[config.mk]
export PLATFORM = asap7
export DESIGN_NAME = pipeline_job_driver
export DESIGN_NICKNAME = d
export VERILOG_FILES = /design/src/rtl/pipeline_job_driver_pkg.sv /design/src/rtl/pipeline_job_driver_result_accumulator.sv /design/src/rtl/pipeline_job_driver.sv
export SDC_FILE = /design/constraint.sdc
export NUM_CORES = 1
export LEC_CHECK = 0
export ABC_AREA = 0
export BUFFER_PORTS_ARGS = -buffer_cell BUFx2_ASAP7_75t_R
export CAP_MARGIN = 20
export CORE_MARGIN = 1
export CORE_UTILIZATION = 40
export CORNER = BC
export CTS_CLUSTER_DIAMETER = 50
export CTS_CLUSTER_SIZE = 28
export DETAILED_ROUTE_END_ITERATION = 8
export SKIP_LAST_GASP = 1
export SYNTH_ARGS = -nofsm -noshare
export SYNTH_HDL_FRONTEND = slang
export SYNTH_SLANG_ARGS = --single-unit
[constraint.sdc]
# times in ps, capacitances in fF
create_clock -name clock -period 598 [get_ports clock]
set_clock_uncertainty 20 [all_clocks]
set_input_delay 119.6 -clock clock [delete_from_list [all_inputs] [get_ports clock]]
set_output_delay 119.6 -clock clock [all_outputs]
set_load 1 [all_outputs]
[src/rtl/pipeline_job_driver_pkg.sv]
// Shared definitions for the pipeline job driver: FSM encoding, bus widths
// and the split of the pipeline response word into its two result fields.
package pipeline_job_driver_pkg;

    typedef enum logic [2:0] {
        ST_IDLE     = 3'd0,
        ST_LOAD_TOP = 3'd1,
        ST_STREAM   = 3'd2,
        ST_DRAIN    = 3'd3,
        ST_DONE     = 3'd4
    } state_t;

    localparam int BOT_WIDTH          = 128;
    localparam int HALF_BOT_WIDTH     = 64;
    localparam int RESP_WIDTH         = 64;
    localparam int COUNT_WIDTH        = 32;
    localparam int SUM_FIELD_WIDTH    = 48;
    localparam int PCOEFF_FIELD_LSB   = 48;
    localparam int PCOEFF_FIELD_WIDTH = 16;

    // Low part of a response word: the partial summedData contribution.
    function automatic logic [SUM_FIELD_WIDTH-1:0] resp_sum_field(input logic [RESP_WIDTH-1:0] resp);
        return resp[SUM_FIELD_WIDTH-1:0];
    endfunction

    // High part of a response word: the partial pcoeffCount contribution.
    function automatic logic [PCOEFF_FIELD_WIDTH-1:0] resp_pcoeff_field(input logic [RESP_WIDTH-1:0] resp);
        return resp[PCOEFF_FIELD_LSB +: PCOEFF_FIELD_WIDTH];
    endfunction

endpackage

[src/rtl/pipeline_job_driver_result_accumulator.sv]
// Counts received pipeline responses and accumulates their two fields.
// Both accumulators wrap naturally at their register width.
module pipeline_job_driver_result_accumulator
    import pipeline_job_driver_pkg::*;
#(
    parameter int SUM_WIDTH    = 64,
    parameter int PCOEFF_WIDTH = 40
) (
    input  logic                    clock,
    input  logic                    resetn,
    input  logic                    clear,
    input  logic                    enable,
    input  logic [RESP_WIDTH-1:0]   resp,
    output logic [COUNT_WIDTH-1:0]  recv_count,
    output logic [SUM_WIDTH-1:0]    sum,
    output logic [PCOEFF_WIDTH-1:0] pcoeff
);

    logic [COUNT_WIDTH-1:0]  recv_count_r;
    logic [SUM_WIDTH-1:0]    sum_r;
    logic [PCOEFF_WIDTH-1:0] pcoeff_r;

    // Clear on reset or job start; otherwise add each absorbed response.
    always_ff @(posedge clock) begin
        if (!resetn || clear) begin
            recv_count_r <= {COUNT_WIDTH{1'b0}};
            sum_r        <= {SUM_WIDTH{1'b0}};
            pcoeff_r     <= {PCOEFF_WIDTH{1'b0}};
        end else if (enable) begin
            recv_count_r <= recv_count_r + {{(COUNT_WIDTH-1){1'b0}}, 1'b1};
            sum_r        <= sum_r + SUM_WIDTH'(resp_sum_field(resp));
            pcoeff_r     <= pcoeff_r + PCOEFF_WIDTH'(resp_pcoeff_field(resp));
        end else begin
            recv_count_r <= recv_count_r;
            sum_r        <= sum_r;
            pcoeff_r     <= pcoeff_r;
        end
    end

    assign recv_count = recv_count_r;
    assign sum        = sum_r;
    assign pcoeff     = pcoeff_r;

endmodule

[src/rtl/pipeline_job_driver.sv]
// Drives one job through a non-stalling compute pipeline: loads the top,
// streams the job's bots under pipeline back-pressure, drains the responses
// into the result accumulator and presents the final sums.
module pipeline_job_driver
    import pipeline_job_driver_pkg::*;
#(
    parameter int SUM_WIDTH    = 64,
    parameter int PCOEFF_WIDTH = 40
) (
    input  logic                      clock,
    input  logic                      resetn,
    input  logic                      jobValid,
    output logic                      jobReady,
    input  logic [BOT_WIDTH-1:0]      jobTop,
    input  logic [COUNT_WIDTH-1:0]    jobBotCount,
    input  logic                      botInValid,
    output logic                      botInReady,
    input  logic [BOT_WIDTH-1:0]      botIn,
    output logic                      startNewTop,
    output logic [HALF_BOT_WIDTH-1:0] botLower,
    output logic [HALF_BOT_WIDTH-1:0] botUpper,
    output logic                      ivalid,
    input  logic                      oready,
    input  logic                      ovalid,
    input  logic [RESP_WIDTH-1:0]     summedDataPcoeffCountOut,
    output logic                      resultValid,
    input  logic                      resultReady,
    output logic [SUM_WIDTH-1:0]      resultSum,
    output logic [PCOEFF_WIDTH-1:0]   resultPcoeff,
    output logic                      strayResult
);

    state_t                 state_r;
    state_t                 state_s;
    logic [BOT_WIDTH-1:0]   top_r;
    logic [COUNT_WIDTH-1:0] count_r;
    logic [COUNT_WIDTH-1:0] sent_r;
    logic                   stray_r;
    logic [COUNT_WIDTH-1:0] recv_count_s;
    logic [BOT_WIDTH-1:0]   bot_s;
    logic                   accept_s;
    logic                   xfer_s;
    logic                   acc_en_s;
    logic                   stray_set_s;

    // State register; reset abandons any job in flight.
    always_ff @(posedge clock) begin
        if (!resetn) begin
            state_r <= ST_IDLE;
        end else begin
            state_r <= state_s;
        end
    end

    // Job descriptor capture and count of bots issued to the pipeline.
    always_ff @(posedge clock) begin
        if (!resetn) begin
            top_r   <= {BOT_WIDTH{1'b0}};
            count_r <= {COUNT_WIDTH{1'b0}};
            sent_r  <= {COUNT_WIDTH{1'b0}};
        end else if (accept_s) begin
            top_r   <= jobTop;
            count_r <= jobBotCount;
            sent_r  <= {COUNT_WIDTH{1'b0}};
        end else if (xfer_s) begin
            sent_r  <= sent_r + {{(COUNT_WIDTH-1){1'b0}}, 1'b1};
        end else begin
            sent_r  <= sent_r;
        end
    end

    // Sticky flag for responses that do not belong to the current job.
    always_ff @(posedge clock) begin
        if (!resetn) begin
            stray_r <= 1'b0;
        end else if (stray_set_s) begin
            stray_r <= 1'b1;
        end else begin
            stray_r <= stray_r;
        end
    end

    // Next-state, handshake and pipeline-input decode.
    always_comb begin
        state_s     = state_r;
        jobReady    = 1'b0;
        startNewTop = 1'b0;
        ivalid      = 1'b0;
        botInReady  = 1'b0;
        resultValid = 1'b0;
        bot_s       = {BOT_WIDTH{1'b0}};
        accept_s    = 1'b0;
        xfer_s      = 1'b0;
        acc_en_s    = 1'b0;
        stray_set_s = 1'b0;
        case (state_r)
            ST_IDLE: begin
                jobReady    = 1'b1;
                stray_set_s = ovalid;
                if (jobValid) begin
                    accept_s = 1'b1;
                    state_s  = ST_LOAD_TOP;
                end else begin
                    state_s  = ST_IDLE;
                end
            end
            ST_LOAD_TOP: begin
                startNewTop = 1'b1;
                bot_s       = top_r;
                acc_en_s    = ovalid;
                if (count_r != {COUNT_WIDTH{1'b0}}) begin
                    state_s = ST_STREAM;
                end else begin
                    state_s = ST_DONE;
                end
            end
            ST_STREAM: begin
                // Only entered with sent_r < count_r, so ivalid cannot overshoot.
                botInReady  = oready;
                ivalid      = botInValid && oready;
                bot_s       = botIn;
                xfer_s      = ivalid;
                acc_en_s    = ovalid;
                stray_set_s = ovalid && (recv_count_s >= sent_r);
                if (xfer_s && ((sent_r + {{(COUNT_WIDTH-1){1'b0}}, 1'b1}) == count_r)) begin
                    state_s = ST_DRAIN;
                end else begin
                    state_s = ST_STREAM;
                end
            end
            ST_DRAIN: begin
                acc_en_s = ovalid;
                if (recv_count_s == count_r) begin
                    state_s = ST_DONE;
                end else begin
                    state_s = ST_DRAIN;
                end
            end
            ST_DONE: begin
                resultValid = 1'b1;
                stray_set_s = ovalid;
                if (resultReady) begin
                    state_s = ST_IDLE;
                end else begin
                    state_s = ST_DONE;
                end
            end
            default: begin
                state_s = ST_IDLE;
            end
        endcase
    end

    assign botUpper    = bot_s[BOT_WIDTH-1:HALF_BOT_WIDTH];
    assign botLower    = bot_s[HALF_BOT_WIDTH-1:0];
    assign strayResult = stray_r;

    pipeline_job_driver_result_accumulator #(
        .SUM_WIDTH   (SUM_WIDTH),
        .PCOEFF_WIDTH(PCOEFF_WIDTH)
    ) u_result_accumulator (
        .clock     (clock),
        .resetn    (resetn),
        .clear     (accept_s),
        .enable    (acc_en_s),
        .resp      (summedDataPcoeffCountOut),
        .recv_count(recv_count_s),
        .sum       (resultSum),
        .pcoeff    (resultPcoeff)
    );

endmodule

==> flow_metrics.env, run 1 <==
export IMPL_synth_area_um2=321.9
export IMPL_peakVddDrop_mv=2.466
export IMPL_start_util_pct=40.52
export IMPL_slew_headroom_pct=-37.78
export IMPL_avgSynthCellArea_um2=0.1236
export IMPL_io_pins=597
export IMPL_yosysSeqAreaShare_pct=30.07
export IMPL_slew_violations=78
export IMPL_yosys_warnings=1
export IMPL_highest_layer="M5"
export IMPL_area_growth_pct=13.75
export IMPL_insertion_delay_ps=71
export IMPL_synth_fa_ha_area_share_pct=2.491
export IMPL_mostFrequentLayoutCells="BUFx2 (596), DFFHQNx1 (332), INVx1 (329)"
export IMPL_cts_resized=0
export IMPL_postCtsSetupRepairBufs=0
export IMPL_finish_net_count=3419
export IMPL_wl_m4_mm=1.071
export IMPL_cellLeakagePower_nw=248.0
export IMPL_worstPathArrival_ps=355
export IMPL_cts_buffer_depth=3
export IMPL_drive_gt1_share_pct=47.02
export IMPL_worst_setup_path_type="reg2out"
export IMPL_core_area_um2=794.6
export IMPL_netlist_cell_type_count=46
export IMPL_synthTopCellsByArea="DFFHQNx1 (30%), XNOR2x2 (10%), OA211x2 (7.5%), AO21x1 (6.1%), AO22x1 (5.7%)"
export IMPL_synth_comb_area_leader="compound AO/OA/AOI/OAI gates"
export IMPL_tightest_slew_ps=440.9
export IMPL_r2r_slack_ps=115
export IMPL_via_per_inst=7.647
export IMPL_finish_utilization_pct=46.09
export IMPL_syn_num_nets=2966
export IMPL_num_rows=104
export IMPL_wl_mm=8.828
export IMPL_hold_viol=0
export IMPL_fin_crit_sh_pct=82.75
export IMPL_cp_num_buf_inv=2
export IMPL_path_max_fanout=70
export IMPL_violations="slew limit"
export IMPL_gp_congestion=0.6243
export IMPL_gr_total_overflow=0
export IMPL_setup_violations=0
export IMPL_synth_top_area_share_pct=30.07
export IMPL_die_h_um=30.37
export IMPL_grt_pass1_wl_mm=13.12
export IMPL_hold_class="reg2reg"
export IMPL_synth_simple_gate_area_share_pct=20.08
export IMPL_cts_sinks=332
export IMPL_crit_family="simple AND/OR/NAND/NOR gates"
export IMPL_numCtsBuffers=15
export IMPL_cts_htree_levels=1
export IMPL_final_common_cell="BUFx2"
export IMPL_portBuffers=596
export IMPL_fmax_mhz=2021
export IMPL_gr_usage_all_layers_pct=10.99
export IMPL_synth_seq_cells=332
export IMPL_period_needed_ps=494.9
export IMPL_fp_dieW_um=30.37
export IMPL_die_area_um2=922.3
export IMPL_synth_compound_area_share_pct=26.70
export IMPL_synth_flop_cell="DFFHQNx1"
export IMPL_synthXorXnorAreaFrac_pct=12.02
export IMPL_dp_hpwl_mm=6.868
export IMPL_wl_m2_mm=3.538
export IMPL_critical_path_endpoint_type="output port"
export IMPL_path_cells="AND3x2 -> BUFx3 -> AO22x1 -> BUFx2"
export IMPL_wl_per_cell_um=2.660
export IMPL_maxCapViolations=0
export IMPL_grt_max_degree=127
export IMPL_hold_buffers=0
export IMPL_clkTransAtPathRegs_ps=20
export IMPL_status="complete, but fails checks"
export IMPL_diodes=0
export IMPL_fin_setup_tns_ps=0
export IMPL_dr_pass1_iters=4
export IMPL_wl_m3_mm=3.821
export IMPL_cts_tree="built"
export IMPL_first_iter_violations=552
export IMPL_ant_nets=0
export IMPL_synth_cells=2605
export IMPL_cp_start_kind="flop"
export IMPL_slowest_stage="AND3x2"
export IMPL_first_global_vias=23150
export IMPL_synth_area_leader_cell="DFFHQNx1"
export IMPL_dr_total_vias=25380
export IMPL_rsz0062_at_grt="false"
export IMPL_slowest_delay_ps=76
export IMPL_cts_root_buf="BUFx8"
export IMPL_crit_required_ps=458
export IMPL_drc=0
export IMPL_async_flop_share_pct=0
export IMPL_power_density_nw_per_um2=5559
[cells by family (layout without fill, tap and decap cells)]
kind of cell | count (synthesis) | count (layout)
xor gates and xnor gates | 241 | 241
AOI/OAI and AO/OA | 762 | 762
buffers and inverters | 506 | 959
and+or+nand+nor | 704 | 704
adders and majority gates | 60 | 60
DFF | 332 | 332
[synth_stat cells (all sizes together) (3+ instances only)]
master,instances
DFFHQN,332
INV,329
AO21,223
XNOR2,209
OA211,207
BUF,177
AND2,176
AO22,141
AND3,140
NAND2,109
OR3,106
OAI21,71
MAJ,58
OR2,56
OA21,45
AND4,38
XOR2,32
OR4,29
AOI21,27
NOR2,18
AO221,13
AND5,12
OR5,11
AOI211,9
AOI22,8
AO32,6
NAND3,6
OA31,6
NOR3,3
[routing by layer]
layer | up-vias | track usage, %
M2 | 13680 | 26.29
M6 | 0 | 0
M4 | 271 | 4.370
M7 | - | 0
M3 | 1532 | 20.38
M5 | 0 | 2.939
M1 | 9898 | -
[tightest hold or removal path: stages, from the launching register on]
cell	delay, ps
DFFHQNx1	42
OAI21x1	7
AND3x1	12
[stage by stage]
| step | hold slack (ps) | total power (W) | instances | setup slack, ps | instance area, um2 |
|---|---|---|---|---|---|
| final | 28.00 | 0.002036 | 3319 | 103.1 | 366.2 |
| after global routing | 29.86 | 0.002094 | 3319 | 88.56 | 366.2 |
| after CTS | 28.20 | 0.002047 | 3319 | 112.5 | 366.2 |
| after detailed placement | 27.62 | 0.001567 | 3302 | 67.93 | 361.6 |
| after global placement | 26.57 | 0.001564 | 3302 | 70.14 | 361.6 |
| after floorplan | 25.52 | 0.001425 | 2605 | 101.9 | 321.9 |
[cell type report]
cell class / count / area [um2]
well taps: 261 / 7.611
clock buffers: 15 / 4.374
fillers: 4115 / 428.3
multi-input cells: 1767 / 197.5
repair buffers: 613 / 45.34
clock inverters: 2 / 0.2187
inverters: 329 / 14.39
flip-flops and latches: 332 / 96.81
[registers in the layout, summed over array words and instances, names as in the netlist]
| signal | count |
|---|---|
| u_result_accumulator.recv_count | 32 |
| strayResult | 1 |
| sent_r | 32 |
| u_result_accumulator.sum | 64 |
| state_r | 3 |
| top_r | 128 |
| u_result_accumulator.pcoeff | 40 |
| count_r | 32 |
[path summary, 6_finish.rpt]
check                               startpoint                      endpoint  cells after the start
hold reg to reg   u_result_accumulator.sum[24]  u_result_accumulator.sum[24]                      2
setup / recovery                    state_r[2]                  botLower[37]                      4
setup reg to reg                     sent_r[1]                    state_r[0]                     11
hold / removal    u_result_accumulator.sum[24]  u_result_accumulator.sum[24]                      2
[power breakdown]
group          total, W  internal, W  switching [W]
clock          0.000494     0.000211       0.000283
combinational  0.000594     0.000321       0.000273
sequential     0.000948     0.000910      0.0000377
(Power assumes the default switching activity.)
==> run 2, diff against run 1 <==
PLACE_DENSITY = 0.66   (was default)
clock period = 440 ps   (was 598 ps; I/O delays follow)
==> run 2 against run 1 <==
  * The run now ends clean
  * Via count is 1.9% higher
  * Power is 36% higher
  * Critical path depth stayed put
  * Clock power is 36% higher
  * Wire length is 1.3% lower
  * Non-clock buffer count is 24 higher
  * Largest power group unchanged
  * Highest routed layer unchanged
==> flow_metrics.env, run 2 (synthesis gave the netlist of run 1 again) <==
export IMPL_status="finished, final reports clean"
export IMPL_area_growth_pct=14.48
export IMPL_fmax_mhz=2363
export IMPL_cts_buffer_depth=3
export IMPL_drive_gt1_share_pct=47.47
export IMPL_gp_congestion=0.6144
export IMPL_max_flop_register="top_r"
export IMPL_via_per_inst=7.737
export IMPL_tightest_slew_ps=239.5
export IMPL_worstSetupEndpoint="botLower[37]"
export IMPL_rsz0062_at_grt="false"
export IMPL_dr_total_vias=25870
export IMPL_ff2ff_path_depth=12
export IMPL_hold_buffers=0
export IMPL_mostFrequentLayoutCells="BUFx2 (596), DFFHQNx1 (332), INVx1 (329)"
export IMPL_io_pins=597
export IMPL_cellLeakagePower_nw=251.9
export IMPL_critical_path_endpoint_type="output port"
export IMPL_dr_pass1_iters=4
export IMPL_path_cells="AND3x2 -> BUFx6f -> AO22x1 -> BUFx2"
export IMPL_die_area_um2=922.3
export IMPL_crit_required_ps=332
export IMPL_start_util_pct=40.52
export IMPL_num_rows=104
export IMPL_wl_per_cell_um=2.608
export IMPL_peakVddDrop_mv=3.503
export IMPL_cts_tree="built"
export IMPL_die_h_um=30.37
export IMPL_switchingPower_w=0.0008085
export IMPL_hold_viol=0
export IMPL_fin_setup_tns_ps=0
export IMPL_layout_setup_ws_ps=16.77
export IMPL_insertion_delay_ps=72
export IMPL_p_seq_share_pct=46.5
export IMPL_drc=0
export IMPL_slew_headroom_pct=25.15
export IMPL_grt_max_degree=131
export IMPL_path_max_fanout=130
export IMPL_cts_htree_levels=1
export IMPL_worst_setup_path_type="reg2out"
export IMPL_ant_nets=0
export IMPL_period_needed_ps=423.2
export IMPL_maxCapViolations=0
export IMPL_pwr_share_clk_pct=24.2
export IMPL_power_density_nw_per_um2=7514
export IMPL_grt_pass1_wl_mm=12.97
export IMPL_postCtsSetupRepairBufs=0
export IMPL_timing_rr_end="state_r[0]"
export IMPL_numCtsBuffers=15
export IMPL_gr_usage_all_layers_pct=10.77
export IMPL_largest_register_ffs=128
export IMPL_fp_dieW_um=30.37
export IMPL_worstSetupStartpoint="state_r[2]"
export IMPL_worstPathArrival_ps=315
export IMPL_final_common_cell="BUFx2"
export IMPL_cts_root_buf="BUFx8"
export IMPL_cts_resized=0
export IMPL_internal_power_w=0.001961
export IMPL_hold_class="in2reg"
export IMPL_core_area_um2=794.6
export IMPL_switching_share_pct=29.19
export IMPL_setup_violations=0
export IMPL_timing_rr_start="sent_r[2]"
export IMPL_finish_net_count=3443
export IMPL_cp_start_kind="flop"
export IMPL_diodes=0
export IMPL_slowest_delay_ps=67
export IMPL_first_global_vias=23450
export IMPL_p_comb_share_pct=29.2
export IMPL_first_iter_violations=583
export IMPL_gr_total_overflow=0
export IMPL_portBuffers=596
export IMPL_fin_crit_sh_pct=96.19
export IMPL_holdWs_ps=15.96
export IMPL_r2r_slack_ps=36
export IMPL_post_place_ws_ps=-8.457
export IMPL_wl_mm=8.717
export IMPL_cts_sinks=332
export IMPL_clkTransAtPathRegs_ps=18
export IMPL_slew_violations=0
export IMPL_dp_hpwl_mm=6.803
export IMPL_slowest_stage="DFFHQNx1"
-- run 2: changes by cell type in the layout (fill, tap and decap cells not counted) --
cell and delta:
BUFx3 +21, BUFx6f +3, AND2x2 -1, AND2x4 +1, AO221x1 -1, AO221x2 +1
-- run 2: critical path: cells and delay by family, from the launching register on --
kind,cells,cell delay [ps]
AO/OA/AOI/OAI,1,42
buffers and inverters,2,38
flip-flops,1,67
AND/OR/NAND/NOR,1,35
-- run 2: worst min-delay path by stage --
stage / from / end / slack (ps) / cells after the start
global placement: u_result_accumulator.sum[38] / u_result_accumulator.sum[38] / 26 / 2
finish: jobTop[92] / top_r[92] / 16 / 2
global route: jobTop[1] / top_r[1] / 12 / 2
CTS: jobTop[93] / top_r[93] / 13 / 2
detailed placement: u_result_accumulator.sum[38] / u_result_accumulator.sum[38] / 27 / 2
floorplan: u_result_accumulator.sum[38] / u_result_accumulator.sum[38] / 26 / 2
-- run 2: area by class of cell --
type	instances	area, um2
clock buffers	15	4.374
inverters	329	14.39
repair buffers	637	47.62
fillers	3979	426.0
flip-flops and latches	332	96.81
multi-input cells	1767	197.5
well taps	261	7.611
clock inverters	2	0.2187
-- run 2: power groups by stage --
stage                     clock (W)  combinational, W  sequential, W
after detailed placement          0          0.000802        0.00133
final                      0.000671          0.000809        0.00129
after floorplan                   0          0.000618        0.00132
after CTS                  0.000687          0.000805        0.00129
after global routing       0.000713          0.000844        0.00129
after global placement            0          0.000795        0.00133
-- run 2: per-stage QoR --
step / cells / instance area, um2 / utilization [%] / total power [W]
detailed placement: 3326 / 364.0 / 45.81 / 0.002132
floorplan: 2605 / 322.1 / - / 0.001937
finish: 3343 / 368.6 / 46.39 / 0.002770
global route: 3343 / 368.6 / 46.39 / 0.002848
CTS: 3343 / 368.6 / 46.39 / 0.002784
global placement: 3326 / 364.0 / 45.81 / 0.002125
-- run 2: metal layers --
metal	up-vias	wire length, um	global-route usage [%]
M1	9946	-	-
M2	14010	3358	24.87
M3	1614	3943	20.89
M4	295	1066	4.358
M5	0	349	2.537
M6	0	0	0
M7	-	0	0
==> run 3, diff against run 2 <==
ABC_AREA = 1   (was 0)
PLACE_DENSITY = 0.65   (was 0.66)
==> run 3 against run 2 <==
  * Sequential share of layout area decreased by 2.4 points
  * Synthesized cell count increased by 20%
  * Clock-buffer cell count increased by 1
  * Clock power increased by 1%
  * Core utilization decreased by 0.73 points
  * Register-to-register slack improved by 47 ps
  * Combinational power increased by 25%
  * Die area increased by 11%
  * Power increased by 7.7%
  * Sequential power about the same
  * Global-route usage increased by 0.18 points
  * Highest routed layer is now M7
==> flow_metrics.env, run 3 <==
export IMPL_numCtsBuffers=15
export IMPL_avgSynthCellArea_um2=0.1147
export IMPL_fin_crit_sh_pct=98.03
export IMPL_fin_setup_tns_ps=0
export IMPL_finish_net_count=3957
export IMPL_wl_mm=9.754
export IMPL_critical_path_endpoint_type="output port"
export IMPL_cp_start_kind="flop"
export IMPL_die_area_um2=1022
export IMPL_hold_class="in2reg"
export IMPL_area_growth_pct=12.93
export IMPL_worstPathArrival_ps=323
export IMPL_first_iter_violations=510
export IMPL_hold_buffers=0
export IMPL_cts_root_buf="BUFx8"
export IMPL_synth_flop_cell="DFFHQNx1"
export IMPL_gr_usage_all_layers_pct=10.95
export IMPL_synth_cells=3131
export IMPL_diodes=0
export IMPL_post_place_ws_ps=78.52
export IMPL_async_flop_share_pct=0
export IMPL_peakVddDrop_mv=3.441
export IMPL_synth_top_area_share_pct=26.95
export IMPL_cts_sinks=332
export IMPL_cts_resized=0
export IMPL_wl_m3_mm=4.409
export IMPL_fmax_mhz=2318
export IMPL_ys_top_cells_by_count="INVx1 (509), OA21x2 (449), DFFHQNx1 (332)"
export IMPL_slew_headroom_pct=7.696
export IMPL_gr_total_overflow=0
export IMPL_ant_nets=0
export IMPL_final_common_cell="BUFx2"
export IMPL_drc=0
export IMPL_cts_htree_levels=1
export IMPL_portBuffers=596
export IMPL_rsz0062_at_grt="false"
export IMPL_largest_register_ffs=128
export IMPL_mostFrequentLayoutCells="BUFx2 (596), INVx1 (506), OA21x2 (449)"
export IMPL_worst_setup_path_type="reg2out"
export IMPL_dr_pass1_iters=4
export IMPL_dr_total_vias=28610
export IMPL_fp_dieW_um=31.97
export IMPL_num_rows=110
export IMPL_max_flop_register="top_r"
export IMPL_cts_tree="built"
export IMPL_crit_required_ps=332
export IMPL_slew_violations=0
export IMPL_clkTransAtPathRegs_ps=21
export IMPL_hold_viol=0
export IMPL_synth_most_common_cell="INVx1"
export IMPL_path_max_fanout=53
export IMPL_grt_pass1_wl_mm=14.39
export IMPL_cellLeakagePower_nw=270.1
export IMPL_n_fill_cell=4784
export IMPL_netlist_cell_type_count=39
export IMPL_die_h_um=31.97
export IMPL_synth_area_um2=359.3
export IMPL_wl_m2_mm=3.689
export IMPL_synth_area_leader_cell="DFFHQNx1"
export IMPL_core_area_um2=888.5
export IMPL_status="finished, final reports clean"
export IMPL_wl_per_cell_um=2.519
export IMPL_tightest_slew_ps=295.4
export IMPL_yosysSeqAreaShare_pct=26.95
export IMPL_yosys_warnings=1
export IMPL_power_density_nw_per_um2=7351
export IMPL_postCtsSetupRepairBufs=0
export IMPL_wl_m4_mm=1.145
export IMPL_via_per_inst=7.390
export IMPL_dp_hpwl_mm=7.798
export IMPL_layout_setup_ws_ps=8.682
export IMPL_start_util_pct=40.43
export IMPL_syn_num_nets=3492
export IMPL_synthTopCellsByArea="DFFHQNx1 (27%), OA21x2 (13%), AOI21x1 (6.5%), INVx1 (6.2%), NOR2x1 (5.7%)"
export IMPL_cts_buffer_depth=3
export IMPL_grt_max_degree=161
export IMPL_maxCapViolations=0
export IMPL_period_needed_ps=431.3
export IMPL_gp_congestion=0.6966
export IMPL_setup_violations=0
export IMPL_first_global_vias=25650
export IMPL_drive_gt1_share_pct=41.66
export IMPL_io_pins=597
export IMPL_insertion_delay_ps=70
export IMPL_synth_seq_cells=332
==> run 3: power by group <==
group | internal [W] | switching [W] | total, W
sequential | 0.00125 | 0.0000522 | 0.00130
clock | 0.000286 | 0.000392 | 0.000678
combinational | 0.000510 | 0.000495 | 0.00101
==> run 3: worst max-delay path, cell delays in order (launching register included) <==
cell	delay [ps]
DFFHQNx1	54
INVx1	24
NOR2x2	34
BUFx3	42
AO32x1	41
BUFx2	16
==> run 3: routing by layer <==
| metal | vias to the layer above | GRT usage, % | part of all wire (%) |
|---|---|---|---|
| M1 | 11300 | - | - |
| M2 | 15370 | 24.25 | 38 |
| M3 | 1622 | 20.91 | 45 |
| M4 | 288 | 4.964 | 12 |
| M5 | 16 | 3.258 | 4.6 |
| M6 | 10 | 0 | 0.031 |
| M7 | - | 0.4910 | 0.54 |
==> run 3: final cells by class <==
| type | count | area (um2) | area share [%] |
|---|---|---|---|
| Clock buffer | 16 | 4.447 | 1.096 |
| Timing Repair Buffer | 618 | 46.09 | 11.36 |
| Tap cell | 276 | 8.048 | 1.984 |
| Multi-Input combinational cell | 2119 | 227.8 | 56.16 |
| Sequential cell | 332 | 96.83 | 23.87 |
| Inverter | 510 | 22.38 | 5.516 |
| Clock inverter | 1 | 0.07290 | 0.01797 |
==> run 3: stage by stage <==
step | power [W] | cell area, um2 | hold WS [ps] | utilization, % | std cells
after floorplan | 0.002116 | 359.3 | 15.28 | - | 3131
after global placement | 0.002336 | 401.2 | 16.52 | 45.15 | 3855
after detailed placement | 0.002337 | 401.2 | 16.99 | 45.15 | 3855
after CTS | 0.002989 | 405.7 | 2.869 | 45.66 | 3872
after global routing | 0.003063 | 405.7 | 5.954 | 45.66 | 3872
final | 0.002983 | 405.7 | 10.07 | 45.66 | 3872
==> run 3: cell families after synthesis <==
group | share of synthesized area [%]
AOI/OAI and AO/OA | 32.93
xor gates and xnor gates | 8.263
adders and majority gates | 0.6981
buffers and inverters | 9.716
DFF | 26.95
and+or+nand+nor | 21.45
==> run 3: worst paths after layout <==
kind	startpoint	cells past startpoint	endpoint	slack [ps]
worst max-delay path	state_r[2]	5	botUpper[36]	9
worst min-delay path	jobTop[51]	2	top_r[51]	10
worst max register to register	state_r[0]	10	u_result_accumulator.sum[48]	83
worst min register to register	strayResult	1	strayResult	17
